**config.mk**
```make
export PLATFORM = ihp-sg13g2
export DESIGN_NAME = rcb_ram_ctrl
export DESIGN_NICKNAME = d
export VERILOG_FILES = /design/src/rtl/rcb_ram_ctrl.sv
export SDC_FILE = /design/constraint.sdc
export NUM_CORES = 1
export LEC_CHECK = 0
export ABC_AREA = 1
export BUFFER_PORTS_ARGS = -buffer_cell sg13g2_buf_2
export CORE_ASPECT_RATIO = 0.7
export CORE_MARGIN = 18
export CORE_UTILIZATION = 35
export CTS_CLUSTER_SIZE = 8
export DETAILED_ROUTE_END_ITERATION = 7
export PLACE_DENSITY = 0.74
export SLEW_MARGIN = 20
export SYNTH_ARGS = -nofsm -noshare
export SYNTH_HDL_FRONTEND = slang
export SYNTH_SLANG_ARGS = --single-unit
```
**constraint.sdc**
```tcl
create_clock -name clk -period 2.2 [get_ports clk]
set_clock_uncertainty 0.1 [all_clocks]
set_input_delay 0.44 -clock clk [delete_from_list [all_inputs] [get_ports clk]]
set_output_delay 0.44 -clock clk [all_outputs]
set_load 0.02 [all_outputs]
```
**src/rtl/rcb_ram_ctrl.sv**
```systemverilog
// Single-port table RAM arbiter: strategy lookups take priority over host writes,
// with a bounded-starvation slot that guarantees a pending write eventually wins.
`timescale 1ns/1ps

module rcb_ram_ctrl #(
  parameter int ADDR_WIDTH   = 10,
  parameter int DATA_WIDTH   = 64,
  parameter int RD_LATENCY   = 2,
  parameter int STARVE_LIMIT = 8
) (
  input  logic                    clk,
  input  logic                    reset,
  input  logic                    hpb_wr_req,
  input  logic [ADDR_WIDTH-1:0]   hpb_wr_addr,
  input  logic [DATA_WIDTH-1:0]   hpb_wr_data,
  input  logic [DATA_WIDTH/8-1:0] hpb_wr_byte_en,
  output logic                    rcb_wr_done,
  input  logic                    lk_req_valid,
  input  logic [ADDR_WIDTH-1:0]   lk_req_addr,
  output logic                    lk_req_ready,
  output logic                    lk_rsp_valid,
  output logic [DATA_WIDTH-1:0]   lk_rsp_data,
  output logic                    ram_en,
  output logic                    ram_we,
  output logic [ADDR_WIDTH-1:0]   ram_addr,
  output logic [DATA_WIDTH/8-1:0] ram_be,
  output logic [DATA_WIDTH-1:0]   ram_wdata,
  input  logic [DATA_WIDTH-1:0]   ram_rdata
);

  localparam int BE_WIDTH  = DATA_WIDTH / 8;
  localparam int CNT_WIDTH = (STARVE_LIMIT > 0) ? $clog2(STARVE_LIMIT + 1) : 1;
  localparam logic [CNT_WIDTH-1:0] CNT_MAX = CNT_WIDTH'(STARVE_LIMIT);

  typedef enum logic [2:0] {
    IDLE  = 3'd0,
    PEND  = 3'd1,
    WRITE = 3'd2,
    DONE  = 3'd3,
    REARM = 3'd4
  } wr_state_t;

  wr_state_t              state_reg;
  logic                   wr_done_reg;
  logic [CNT_WIDTH-1:0]   starve_cnt_reg;

  logic                   ram_en_reg;
  logic                   ram_we_reg;
  logic [ADDR_WIDTH-1:0]  ram_addr_reg;
  logic [BE_WIDTH-1:0]    ram_be_reg;
  logic [DATA_WIDTH-1:0]  ram_wdata_reg;
  logic [RD_LATENCY-1:0]  rd_pipe_reg;

  logic in_pend;
  logic force_slot;
  logic wr_grant;
  logic lk_accept;
  logic rd_issue;

  // Arbitration: a lookup wins unless the write has waited out its starvation budget.
  assign in_pend      = (state_reg == PEND);
  assign force_slot   = (starve_cnt_reg == CNT_MAX);
  assign wr_grant     = in_pend && hpb_wr_req && (!lk_req_valid || force_slot);
  assign lk_req_ready = !(in_pend && force_slot);
  assign lk_accept    = lk_req_valid && lk_req_ready;
  assign rd_issue     = ram_en_reg && !ram_we_reg;

  always_ff @(posedge clk) begin
    if (reset) begin
      state_reg   <= IDLE;
      wr_done_reg <= 1'b0;
    end else begin
      wr_done_reg <= 1'b0;
      case (state_reg)
        IDLE: begin
          if (hpb_wr_req) state_reg <= PEND;
        end
        PEND: begin
          if (!hpb_wr_req)   state_reg <= IDLE;
          else if (wr_grant) state_reg <= WRITE;
        end
        WRITE: begin
          state_reg   <= DONE;
          wr_done_reg <= 1'b1;
        end
        DONE: begin
          state_reg <= REARM;
        end
        REARM: begin
          // The host must drop its level request before another write is taken.
          if (!hpb_wr_req) state_reg <= IDLE;
        end
        default: begin
          state_reg <= IDLE;
        end
      endcase
    end
  end

  always_ff @(posedge clk) begin
    if (reset || state_reg == IDLE || wr_grant) begin
      starve_cnt_reg <= '0;
    end else if (in_pend && lk_accept && starve_cnt_reg != CNT_MAX) begin
      starve_cnt_reg <= starve_cnt_reg + CNT_WIDTH'(1);
    end
  end

  // Grant and accept are mutually exclusive, so one RAM operation per cycle at most.
  always_ff @(posedge clk) begin
    if (reset) begin
      ram_en_reg    <= 1'b0;
      ram_we_reg    <= 1'b0;
      ram_addr_reg  <= '0;
      ram_be_reg    <= '0;
      ram_wdata_reg <= '0;
    end else if (wr_grant) begin
      ram_en_reg    <= 1'b1;
      ram_we_reg    <= 1'b1;
      ram_addr_reg  <= hpb_wr_addr;
      ram_be_reg    <= hpb_wr_byte_en;
      ram_wdata_reg <= hpb_wr_data;
    end else if (lk_accept) begin
      ram_en_reg    <= 1'b1;
      ram_we_reg    <= 1'b0;
      ram_addr_reg  <= lk_req_addr;
      ram_be_reg    <= '0;
    end else begin
      ram_en_reg    <= 1'b0;
      ram_we_reg    <= 1'b0;
      ram_be_reg    <= '0;
    end
  end

  // Valid bits track each issued read through the RAM's fixed latency.
  generate
    for (genvar gi = 0; gi < RD_LATENCY; gi++) begin : g_rd_pipe
      if (gi == 0) begin : g_head
        always_ff @(posedge clk) begin
          if (reset) rd_pipe_reg[gi] <= 1'b0;
          else       rd_pipe_reg[gi] <= rd_issue;
        end
      end else begin : g_tail
        always_ff @(posedge clk) begin
          if (reset) rd_pipe_reg[gi] <= 1'b0;
          else       rd_pipe_reg[gi] <= rd_pipe_reg[gi-1];
        end
      end
    end
  endgenerate

  assign lk_rsp_valid = rd_pipe_reg[RD_LATENCY-1];
  assign lk_rsp_data  = lk_rsp_valid ? ram_rdata : '0;
  assign rcb_wr_done  = wr_done_reg;
  assign ram_en       = ram_en_reg;
  assign ram_we       = ram_we_reg;
  assign ram_addr     = ram_addr_reg;
  assign ram_be       = ram_be_reg;
  assign ram_wdata    = ram_wdata_reg;

endmodule

```
==> Word-level counts from Yosys, hierarchy flattened <==
Index checks and enable logic that the tools add are counted.
{ "totals": {"output_inout_bits": 151, "inputBits": 160, "reg_bits": 94, "word_cells": 50} }
{ "op_classes": {"eq_ne": 9, "n_addsub": 1, "mux": 12, "bitwise": 1, "reduce_logical": 17} }
{ "op_table": {"columns": ["cell", "count"], "rows": [
  ["64-bit two-way mux", 1],
  ["10-bit two-way mux", 2],
  ["3-bit case mux with 5 select lines", 1],
  ["3-bit two-way mux", 4],
  ["1-bit logical AND", 7],
  ["3-bit by 2-bit == test with 1-bit output (second input constant)", 2],
  ["4-bit by 1-bit adder with 4-bit output (second input constant)", 1],
  ["4-bit == test (second input constant)", 1],
  ["1-bit two-way mux", 4],
  ["2-bit != test (second input constant)", 2],
  ["4-bit != test (second input constant)", 1],
  ["3-bit by 1-bit == test with 1-bit output (second input constant)", 1],
  ["3-bit == test (second input constant)", 1],
  ["1-bit logical NOT", 3],
  ["3-bit logical NOT", 1],
  ["1-bit logical OR", 3],
  ["3-bit by 2-bit != test with 1-bit output (second input constant)", 1],
  ["3-bit AND reduction", 1],
  ["2-bit nonzero test", 1],
  ["2-bit OR reduction", 1],
  ["1-bit inverter", 1]
]} }

==> Longest topological paths before layout <==
Gate-level depths: netlist of the first run.
{ "logic_depth": {"word_depth": 6, "mapped_depth": 11} }

==> Worst setup path before layout of the first run <==
Ideal clock, no wire load.
{ "synth_timing": {"path_kind": "register to output", "startpoint": "register rd_pipe_reg[1] (netlist: lk_rsp_valid)", "endpoint": "output lk_rsp_data[0]", "required_time_ps": 1660, "arrival_time_ps": 693, "n_path_buf": 2, "slack_ps": 967, "path_stages_with_launch": 5, "path_cell_list": "dfrbpq_1 > buf_1 > buf_1 > nand2_1 > inv_1"} }
{ "synth_via": {"elab_chain_cells": 1} }
{ "synth_rtl": {"columns": ["item", "line_no", "source"], "rows": [
  ["start: declaration", "52", "logic [RD_LATENCY-1:0] rd_pipe_reg;"],
  ["start signal: indexed assignment", "145", "else rd_pipe_reg[gi] <= rd_pipe_reg[gi-1];"],
  ["64-bit two-way mux", "152", "assign lk_rsp_data = lk_rsp_valid ? ram_rdata : '0;"],
  ["end: declaration", "22", "output logic [DATA_WIDTH-1:0] lk_rsp_data,"]
]} }
Every way passes these cells.

==> Final worst setup path of the first run <==
{ "layout_timing": {"startpoint": "register rd_pipe_reg[1] (netlist: lk_rsp_valid)", "endpoint": "output lk_rsp_data[55]"} }
The elaborated chain is that of the path after synthesis.

==> results by group, run 1 <==
CTS
  • Htree depth: 4
  • CTS max path bufs: 2
  • Clock tree root driver cell: buf_8
  • Clock Sinks: 94
  • Worst-path clk slew: around 0.030 ns
  • TritonCTS Buffers: 17
  • Post-CTS resize count: 0
  • Post-CTS Hold Fix Bufs: 0
  • CTS tree: done
  • Clock Latency Late Sink: 0.29 ns
  • Postcts setup bufs: 0

Logic synthesis
  • Synth Area per Inst: 14.28 um^2
  • Compound-gate portion of the synthesized area: a little under 8%
  • Xor/xnor cell area share of the yosys netlist: less than 1%
  • Yosys cell types: 21
  • Sequential share of the synthesized area: about 56%
  • Most used flip-flop cell after synthesis: dfrbpq_1
  • Yosys top cell area share: between 50% and 60%
  • Mapped cell area: between 8000 and 9000 um^2
  • Main area contributors after synthesis: dfrbpq_1, nand2_1, inv_1
  • Largest family of logic cells by synthesized area: simple AND/OR/NAND/NOR gates
  • Total of warnings raised by yosys: 1
  • Cell with the most instances after synthesis: nand2_1
  • Syn Inst Count: roughly 570
  • Post-synthesis mux area share: 0%
  • Simple-gate share of the synthesized area: 22.05%
  • Yosys top cell by area: dfrbpq_1
  • Synth Register Bits: 94
  • Synth cell count leaders: nand2_1, inv_1, dfrbpq_1, o21ai_1, buf_4

Floorplan
  • Chip width: 218.6 um
  • Tap cells: 0
  • DIE AREA: approximately 36000 um^2
  • I/O pins: about 310
  • Core area: 22690 um^2
  • Die Y: roughly 160 um
  • Initial Util: 36.00%
  • FP Rows: 33

Cells and area
  • Share of cells above drive strength 1: between 30% and 40%
  • Final net count: about 1200
  • Fin cells: 1004
  • Area growth from synthesis to layout: 51.77%
  • Fin util: a little over half
  • Fillcell total: around 1300
  • Post-route cell area: 12400 um^2
  • Inserted Diodes: 0
  • Max reg flops: 64

Timing
  • Setup_tns: 0 ns
  • Pins over their fanout limit: 1
  • Post-layout min period: roughly 1.8 ns
  • Fin Hold WS: between 0.15 and 0.2 ns
  • Slew headroom: 92.36%
  • Unrepaired setup endpoints after global routing: false
  • Slew @ Worst Pin: roughly 0.19 ns
  • Setup Viol. Count Final: 0
  • Final Cycle Share: 80.85%
  • Max Slew Vio Count: 0
  • Final hold vios: 0
  • Achievable Freq: around 560 MHz

Detailed routing
  • Post-Route WL: 22980 um
  • Residual DRC: 0
  • Via-per-instance ratio: between 4 and 5
  • Metal3 routed WL: ~12000 um
  • Vias: between 4000 and 5000
  • Drt first pass iters: 4
  • Antenna viol nets, final: 0
  • First DRT Iteration DRCs: ~150
  • Top Metal Used: Metal4
  • Routed wire per std cell: 22.89 um
  • WL Metal2: 10730 um
  • Wire length on Metal4: 39 um

Power and ir drop
  • Internal power: around 3.6 mW
  • Switch Pwr: 0.7341 mW
  • Worst IR drop on VDD: between 10 and 15 mV
  • Clock power share: between 30% and 40%
  • P_leak: slightly above 700 nW
  • Sequential share of power: a little under three fifths
  • Switch share: roughly 17%
  • PD cells: 352.7 nW/um^2
  • Comb power frac: 8.2%

Critical path
  • Slowest stage cell, crit path: dfrbpq_1
  • WP data arrival: ~1.2 ns
  • R2R depth: 8
  • CP max FO: 8
  • CP cell instances: buf_2 -> buf_1 -> buf_1 -> nand2_1 -> inv_1 -> buf_2
  • Startpoint Class: register
  • Critical Path Max Stage Delay: about 0.24 ns
  • Req. time, crit path: around 1.7 ns
  • Setup CP Type: register to output port
  • CP endpoint kind: output port

Global route
  • Largest net degree at the start of global routing: 17
  • Total track usage: approximately 8.3%
  • First-pass GRT wire length: about 33000 um
  • Vias in the first global route: about 4700
  • Initial antenna violation count: 0
  • GRT overflow: 0

Placement
  • HPWL after DPL: slightly below 20000 um
  • Port Buf Inserts: 310
  • Area post-placement: roughly 12000 um^2
  • Placer Congestion: about 0.61
  • Placed cell count: 985

Min path
  • Hold Crit Class: register to register
  • Hold path cells: 1

Flow run
  • Max-cap viol count: 0

Status
  • Outcome: finished with violations
  • Failing checks: max-fanout violations
per-stage QoR:
| step | setup WS (ns) | total power, mW |
|---|---|---|
| after floorplan | 0.9670 | 2.604 |
| after global placement | 0.5203 | 2.787 |
| after detailed placement | 0.4640 | 2.793 |
| after CTS | 0.4122 | 4.410 |
| after global routing | 0.3177 | 4.513 |
| final | 0.4213 | 4.374 |
power by group through the flow:
stage / combinational (mW) / sequential, mW / clock (mW)
2_1_floorplan: 0.143 / 2.46 / 0
3_3_place_gp: 0.353 / 2.43 / 0
3_5_place_dp: 0.358 / 2.44 / 0
4_1_cts: 0.359 / 2.41 / 1.64
5_1_grt: 0.397 / 2.42 / 1.70
6_report: 0.360 / 2.41 / 1.60
area by class of cell:
| cell class | count | area [um^2] | area share, % |
|---|---|---|---|
| Clock buffer | 17 | 749.3 | 6.043 |
| Clock inverter | 2 | 10.89 | 0.08780 |
| Inverter | 140 | 763.9 | 6.160 |
| Multi-Input combinational cell | 308 | 2480 | 20.00 |
| Sequential cell | 94 | 4605 | 37.14 |
| Tie cell | 94 | 682.2 | 5.502 |
| Timing Repair Buffer | 349 | 3108 | 25.07 |
worst paths after layout:
kind / from / to / slack, ns
setup / recovery: lk_rsp_valid / lk_rsp_data[55] / 0.42
hold reg to reg: ram_we / rd_pipe_reg[0] / 0.15
setup reg to reg: state_reg[0] / ram_wdata[18] / 0.61
hold / removal: ram_we / rd_pipe_reg[0] / 0.15
routing by layer:
layer | up-vias | global-route usage [%]
Metal4 | 0 | 0
Metal3 | 12 | 15.70
Metal2 | 1907 | 17.84
Metal1 | 2524 | -
Metal5 | - | 0
worst max-delay path: cells and delay by family, from the launching register on:
kind | cells | cell delay [ns]
buffers and inverters | 5 | 0.61
DFF | 1 | 0.24
and+or+nand+nor | 1 | 0.09
layout by cell type (no fill, tap or decap), types with 8 or more instances in the layout:
master	instances
nor2_1	8
nand2_1	194
buf_2	313
buf_1	35
inv_1	141
nor2b_1	10
o21ai_1	65
nand4_1	11
buf_16	16
dfrbpq_1	94
tiehi	94
logic make-up (layout without fill, tap and decap cells):
kind of cell           count (synthesis)  after routing
flip-flops                            94             94
other                                  1             94
XOR/XNOR                               3              3
AO/OA/AOI/OAI                         70             70
AND/OR/NAND/NOR                      235            235
buffers and inverters                169            508
Power figures use the tool's default switching activity.
==> run 2: changes to the inputs <==
- ABC_AREA: 1 -> 0
- PLACE_DENSITY: 0.74 -> 0.76
- clock period: 2.2 -> 1.6 ns (I/O delays scaled with it)
==> results by group, run 2 <==
Power and ir drop
  • Internal power: 4.981 mW
  • Switch Pwr: 1.010 mW
  • Sequential share of power: a little over half
  • Switch share: between 10% and 20%
  • PD cells: 464.0 nW/um^2
  • Worst IR drop on VDD: slightly above 8 mV
  • Comb power frac: under 10%
  • Clock power share: 36.8%
  • P_leak: 748.9 nW

Critical path
  • Reg2reg end: ram_wdata[4]
  • Reg2reg setup slack: 0.21 ns
  • Req. time, crit path: ~1.2 ns
  • R2R depth: 6
  • CP max FO: 8
  • Setup CP Type: register to output port
  • Startpoint Class: register
  • Slowest stage cell, crit path: dfrbpq_1
  • CP endpoint kind: output port
  • WP data arrival: about 1.1 ns
  • RR Startpoint: state_reg[1]
  • Top delay family on crit path: buffers and inverters
  • Critical Path Max Stage Delay: approximately 0.23 ns
  • CP cell instances: buf_1 -> nand4_1 -> buf_1 -> buf_2
  • Crit-path most repeated cell: buf_1
  • CP Buf/Inv Count: 3

CTS
  • Post-CTS Hold Fix Bufs: 0
  • Postcts setup bufs: 0
  • Clock tree root driver cell: buf_8
  • Clock Latency Late Sink: just under 0.3 ns
  • Worst-path clk slew: ~0.030 ns
  • Clock Sinks: between 90 and 100
  • Post-CTS resize count: 0
  • Htree depth: 4
  • TritonCTS Buffers: 17
  • CTS max path bufs: 2
  • CTS tree: done

Logic synthesis
  • Syn Inst Count: a little over 500
  • Yosys top cell area share: about 54%
  • Total of warnings raised by yosys: 1
  • Synth Area per Inst: approximately 16 um^2
  • Cell with the most instances after synthesis: dfrbpq_1
  • Main area contributors after synthesis: dfrbpq_1, and2_1, a21oi_1
  • Synth Register Bits: 94
  • Yosys top cell by area: dfrbpq_1
  • Most used flip-flop cell after synthesis: dfrbpq_1
  • Yosys cell types: 29
  • Sequential share of the synthesized area: about 54%
  • Synth cell count leaders: dfrbpq_1, and2_1, a21oi_1, nand3_1, o21ai_1
  • Mapped cell area: about 8500 um^2

Status
  • Outcome: finished with violations
  • Failing checks: max-fanout violations

Floorplan
  • Die Y: between 150 and 200 um
  • I/O pins: around 310
  • Tap cells: 0
  • DIE AREA: about 37000 um^2
  • Core area: about 24000 um^2
  • FP Rows: 34
  • Chip width: around 220 um
  • Initial Util: a little over a third

Cells and area
  • Post-route cell area: about 13000 um^2
  • Final net count: 1129
  • Area growth from synthesis to layout: 52.40%
  • Max reg flops: 64
  • Share of cells above drive strength 1: approximately 36%
  • Fin cells: 969
  • Fillcell total: around 1400
  • Inserted Diodes: 0
  • Fin util: a little over half
  • Most common cell after layout, fill and taps aside: buf_2
  • Most frequent cells in the layout: buf_2, dfrbpq_1, tiehi

Flow run
  • Max-cap viol count: 0

Detailed routing
  • Residual DRC: 0
  • Drt first pass iters: 4
  • Antenna viol nets, final: 0
  • Vias: around 4900
  • Post-Route WL: 25810 um
  • First DRT Iteration DRCs: roughly 220
  • Routed wire per std cell: between 20 and 30 um
  • Via-per-instance ratio: 5.079

Placement
  • Placer Congestion: 0.5446
  • Placed cell count: 950
  • Port Buf Inserts: 310
  • Area post-placement: ~12000 um^2
  • HPWL after DPL: 22120 um

Timing
  • Pins over their fanout limit: 1
  • Unrepaired setup endpoints after global routing: false
  • Fin Hold WS: about 0.072 ns
  • Setup_tns: 0 ns
  • Post-layout min period: between 1 and 1.5 ns
  • Slew headroom: 88.74%
  • Final hold vios: 0
  • Final Cycle Share: between 90 and 100%
  • Achievable Freq: 667.9 MHz
  • Max Slew Vio Count: 0
  • Setup Viol. Count Final: 0
  • Slew @ Worst Pin: roughly 0.28 ns

Min path
  • Hold endpoint: ram_be[1]
  • Hold path start: hpb_wr_byte_en[1]
  • Hold path cells: 2
  • Hold Crit Class: primary input to register

Global route
  • GRT overflow: 0
  • Initial antenna violation count: 0
  • Total track usage: between 8 and 9%
  • Largest net degree at the start of global routing: 17
  • First-pass GRT wire length: approximately 38000 um
  • Vias in the first global route: approximately 5300
run 2: cell types whose count changed after synthesis, sizes merged, moves of 26 or more:
cell | previous run | this run
buf | 29 | 55
and2 | 0 | 72
a21oi | 5 | 71
nand3 | 5 | 68
inv | 140 | 24
nand2 | 195 | 3
run 2: area by class of cell:
cell class / count / area (um^2) / area share, %
Clock buffer: 17 / 749.3 / 5.803
Clock inverter: 2 / 10.89 / 0.08431
Inverter: 24 / 130.6 / 1.012
Multi-Input combinational cell: 341 / 3215 / 24.90
Sequential cell: 94 / 4605 / 35.66
Tie cell: 94 / 682.2 / 5.283
Timing Repair Buffer: 397 / 3520 / 27.26
run 2: logic make-up (layout without fill, tap and decap cells):
logic type,after synthesis,in the layout,synth area share [%]
buffers and inverters,79,440,7.623
and+or+nand+nor,179,179,19.19
DFF,94,94,54.35
other,1,94,0.08565
AOI/OAI and AO/OA,162,162,18.76
run 2: worst max path at each step:
| stage | from | endpoint | slack (ns) | cells after the start |
|---|---|---|---|---|
| floorplan | lk_rsp_valid | lk_rsp_data[0] | 0.50 | 3 |
| CTS | state_reg[0] | lk_req_ready | 0.08 | 4 |
| detailed placement | lk_req_valid | ram_wdata[40] | 0.1 | 7 |
| global placement | lk_req_valid | ram_wdata[25] | 0.16 | 7 |
| global route | lk_rsp_valid | lk_rsp_data[32] | 0.006 | 4 |
| finish | state_reg[0] | lk_req_ready | 0.10 | 4 |
run 2: power by group through the flow:
| stage | Clock (mW) | Combinational (mW) | Sequential, mW |
|---|---|---|---|
| after global placement | 0 | 0.498 | 3.31 |
| after CTS | 2.25 | 0.503 | 3.28 |
| after global routing | 2.33 | 0.555 | 3.29 |
| after detailed placement | 0 | 0.502 | 3.31 |
| after floorplan | 0 | 0.210 | 3.34 |
| final | 2.20 | 0.506 | 3.28 |
run 2: routing by layer:
layer | GRT usage (%) | wire (um) | up-vias
Metal1 | - | - | 2658
Metal2 | 19.86 | 12390 | 2204
Metal3 | 16.00 | 13090 | 60
Metal4 | 0.07019 | 339 | 0
Metal5 | 0 | 0 | -
run 2: through the flow:
stage          total power [mW]  setup WS (ns)
3_5_place_dp              3.813        0.09636
4_1_cts                   6.033        0.07984
3_3_place_gp              3.807         0.1597
2_1_floorplan             3.546         0.4997
6_report                  5.991         0.1027
5_1_grt                   6.174       0.006255
==> run 3: changes to the inputs <==
- ABC_AREA: 0 -> 1
- PLACE_DENSITY: 0.76 -> 0.77
==> results by group, run 3 (synthesis results as in run 1) <==
Status
  • Outcome: finished with violations
  • Failing checks: max-fanout violations

Critical path
  • CP max FO: 8
  • WP data arrival: 1.54 ns
  • Reg2reg setup slack: about 0.12 ns
  • Slowest stage cell, crit path: nand2_2
  • RR Startpoint: starve_cnt_reg[3]
  • Top delay family on crit path: simple AND/OR/NAND/NOR gates
  • Setup CP Type: register to register
  • Startpoint Class: register
  • CP Buf/Inv Count: 4
  • R2R depth: 10
  • CP endpoint kind: register
  • Reg2reg end: ram_wdata[16]
  • Critical Path Max Stage Delay: between 0.2 and 0.25 ns
  • Req. time, crit path: between 1.5 and 2 ns
  • CP cell instances: inv_1 -> nor2_1 -> nand2_1 -> nand2_1 -> inv_1 -> nor2_2 -> nand2_2 -> buf_4 -> buf_2 -> o21ai_1

Placement
  • Port Buf Inserts: 310
  • Placed cell count: around 1000
  • Area post-placement: 11750 um^2
  • HPWL after DPL: slightly above 20000 um
  • Placer Congestion: 0.6193
  • DP Worst Slack: -0.007319 ns

Global route
  • Vias in the first global route: around 4600
  • Largest net degree at the start of global routing: 17
  • Total track usage: 8.421%
  • GRT overflow: 0
  • Initial antenna violation count: 0
  • First-pass GRT wire length: 33820 um

CTS
  • Clock Latency Late Sink: about 0.29 ns
  • TritonCTS Buffers: 17
  • CTS tree: done
  • Htree depth: 4
  • CTS max path bufs: 2
  • Post-CTS Hold Fix Bufs: 0
  • Worst-path clk slew: around 0.03 ns
  • Clock tree root driver cell: buf_8
  • Clock Sinks: 94

Cells and area
  • Area growth from synthesis to layout: 53.21%
  • Inserted Diodes: 0
  • Final net count: between 1000 and 1500
  • Most common cell after layout, fill and taps aside: buf_2
  • Fillcell total: ~1300
  • Storage element area: between 4000 and 5000 um^2
  • Share of cells above drive strength 1: roughly a third
  • Fin cells: between 1000 and 1500
  • Most frequent cells in the layout: buf_2, nand2_1, inv_1
  • Max reg flops: 64
  • Area of the multi-input gates: about 2500 um^2
  • Post-route cell area: 12520 um^2

Timing
  • Pins over their fanout limit: 1
  • Unrepaired setup endpoints after global routing: false
  • Max Slew Vio Count: 0
  • Final Cycle Share: 92.78%
  • Slew @ Worst Pin: approximately 0.24 ns
  • Setup Viol. Count Final: 0
  • Final hold vios: 0
  • Achievable Freq: between 600 and 700 MHz
  • Final worst setup slack: approximately 0.12 ns
  • Slew headroom: between 90% and 100%
  • Post-layout min period: roughly 1.5 ns

Power and ir drop
  • Internal power: 5.015 mW
  • Switch Pwr: around 1.0 mW
  • Clock power share: 36.5%
  • Comb power frac: under 10%
  • PD cells: 482.2 nW/um^2
  • P_leak: 709.9 nW
  • Worst IR drop on VDD: between 6 and 7 mV
  • Switch share: 16.91%
  • Sequential share of power: a little under three fifths
  • Pwr Total: approximately 6.0 mW

Min path
  • Hold path cells: 2
  • Hold path start: hpb_wr_byte_en[3]
  • Hold Crit Class: primary input to register
  • Hold endpoint: ram_be[3]

Detailed routing
  • Routed wire per std cell: 23.02 um
  • First DRT Iteration DRCs: about 140
  • Via-per-instance ratio: around 4.4
  • Drt first pass iters: 4
  • Antenna viol nets, final: 0
  • Residual DRC: 0
  • Vias: 4407
  • Post-Route WL: ~23000 um

Floorplan
  • Core area: about 23000 um^2
  • DIE AREA: between 30000 and 40000 um^2
  • FP Rows: 33
  • Chip width: between 200 and 250 um
  • I/O pins: between 300 and 400
  • Initial Util: 36.00%
  • Die Y: 163.8 um
  • Tap cells: 0

Flow run
  • Max-cap viol count: 0
[run 3: cell types whose count changed in the layout (fill, tap and decap cells not counted), moves of 47 or more]
cell     delta
and2_1     -72
nand3_1    -63
a21oi_1    -65
nand2_1   +190
inv_1     +115
buf_1      -47
[run 3: power by group through the flow]
stage / clock network [mW] / logic (mW) / registers (mW)
final: 2.20 / 0.515 / 3.32
after global routing: 2.35 / 0.565 / 3.32
after CTS: 2.25 / 0.511 / 3.32
after detailed placement: 0 / 0.509 / 3.35
after global placement: 0 / 0.505 / 3.34
after floorplan: 0 / 0.196 / 3.38
[run 3: per-layer routing]
layer   vias to the layer above  part of all wire (%)  track usage [%]  routed length, um
Metal5                        -                     0                0                  0
Metal4                        0                  0.35                0                 82
Metal3                       20                    52            15.53              12080
Metal2                     1860                    48            18.44              11040
Metal1                     2527                     -                -                  -
[run 3: worst max-delay path by stage]
stage	end	from	cells after the start	slack, ns
2_1_floorplan	ram_addr[0]	state_reg[0]	7	0.45
3_3_place_gp	ram_wdata[12]	starve_cnt_reg[3]	10	0.10
3_5_place_dp	ram_wdata[16]	starve_cnt_reg[3]	10	-0.007
4_1_cts	lk_rsp_data[17]	lk_rsp_valid	5	0.10
5_1_grt	ram_wdata[16]	starve_cnt_reg[3]	10	0.01
6_report	ram_wdata[16]	starve_cnt_reg[3]	10	0.12
[run 3: area by class of cell]
type	instances	area share, %
Clock buffer	17	5.986
Clock inverter	2	0.08697
Inverter	140	6.102
Multi-Input combinational cell	308	19.84
Sequential cell	94	36.79
Tie cell	94	5.450
Timing Repair Buffer	353	25.74
[run 3: what timing repair did]
action	4_1_cts	5_1_grt
gates resized for setup	1	2
endpoints found under the setup margin	1	5
gates cloned	0	0
setup buffers	0	0
[run 3: metrics by stage]
| stage | hold slack, ns | utilization, % | TNS, ns |
|---|---|---|---|
| 3_3_place_gp | 0.1402 | 51.78 | 0 |
| 4_1_cts | 0.04518 | 55.15 | 0 |
| 5_1_grt | 0.03666 | 55.16 | 0 |
| 2_1_floorplan | 0.1464 | - | 0 |
| 3_5_place_dp | 0.1412 | 51.78 | -0.007319 |
| 6_report | 0.07684 | 55.16 | 0 |
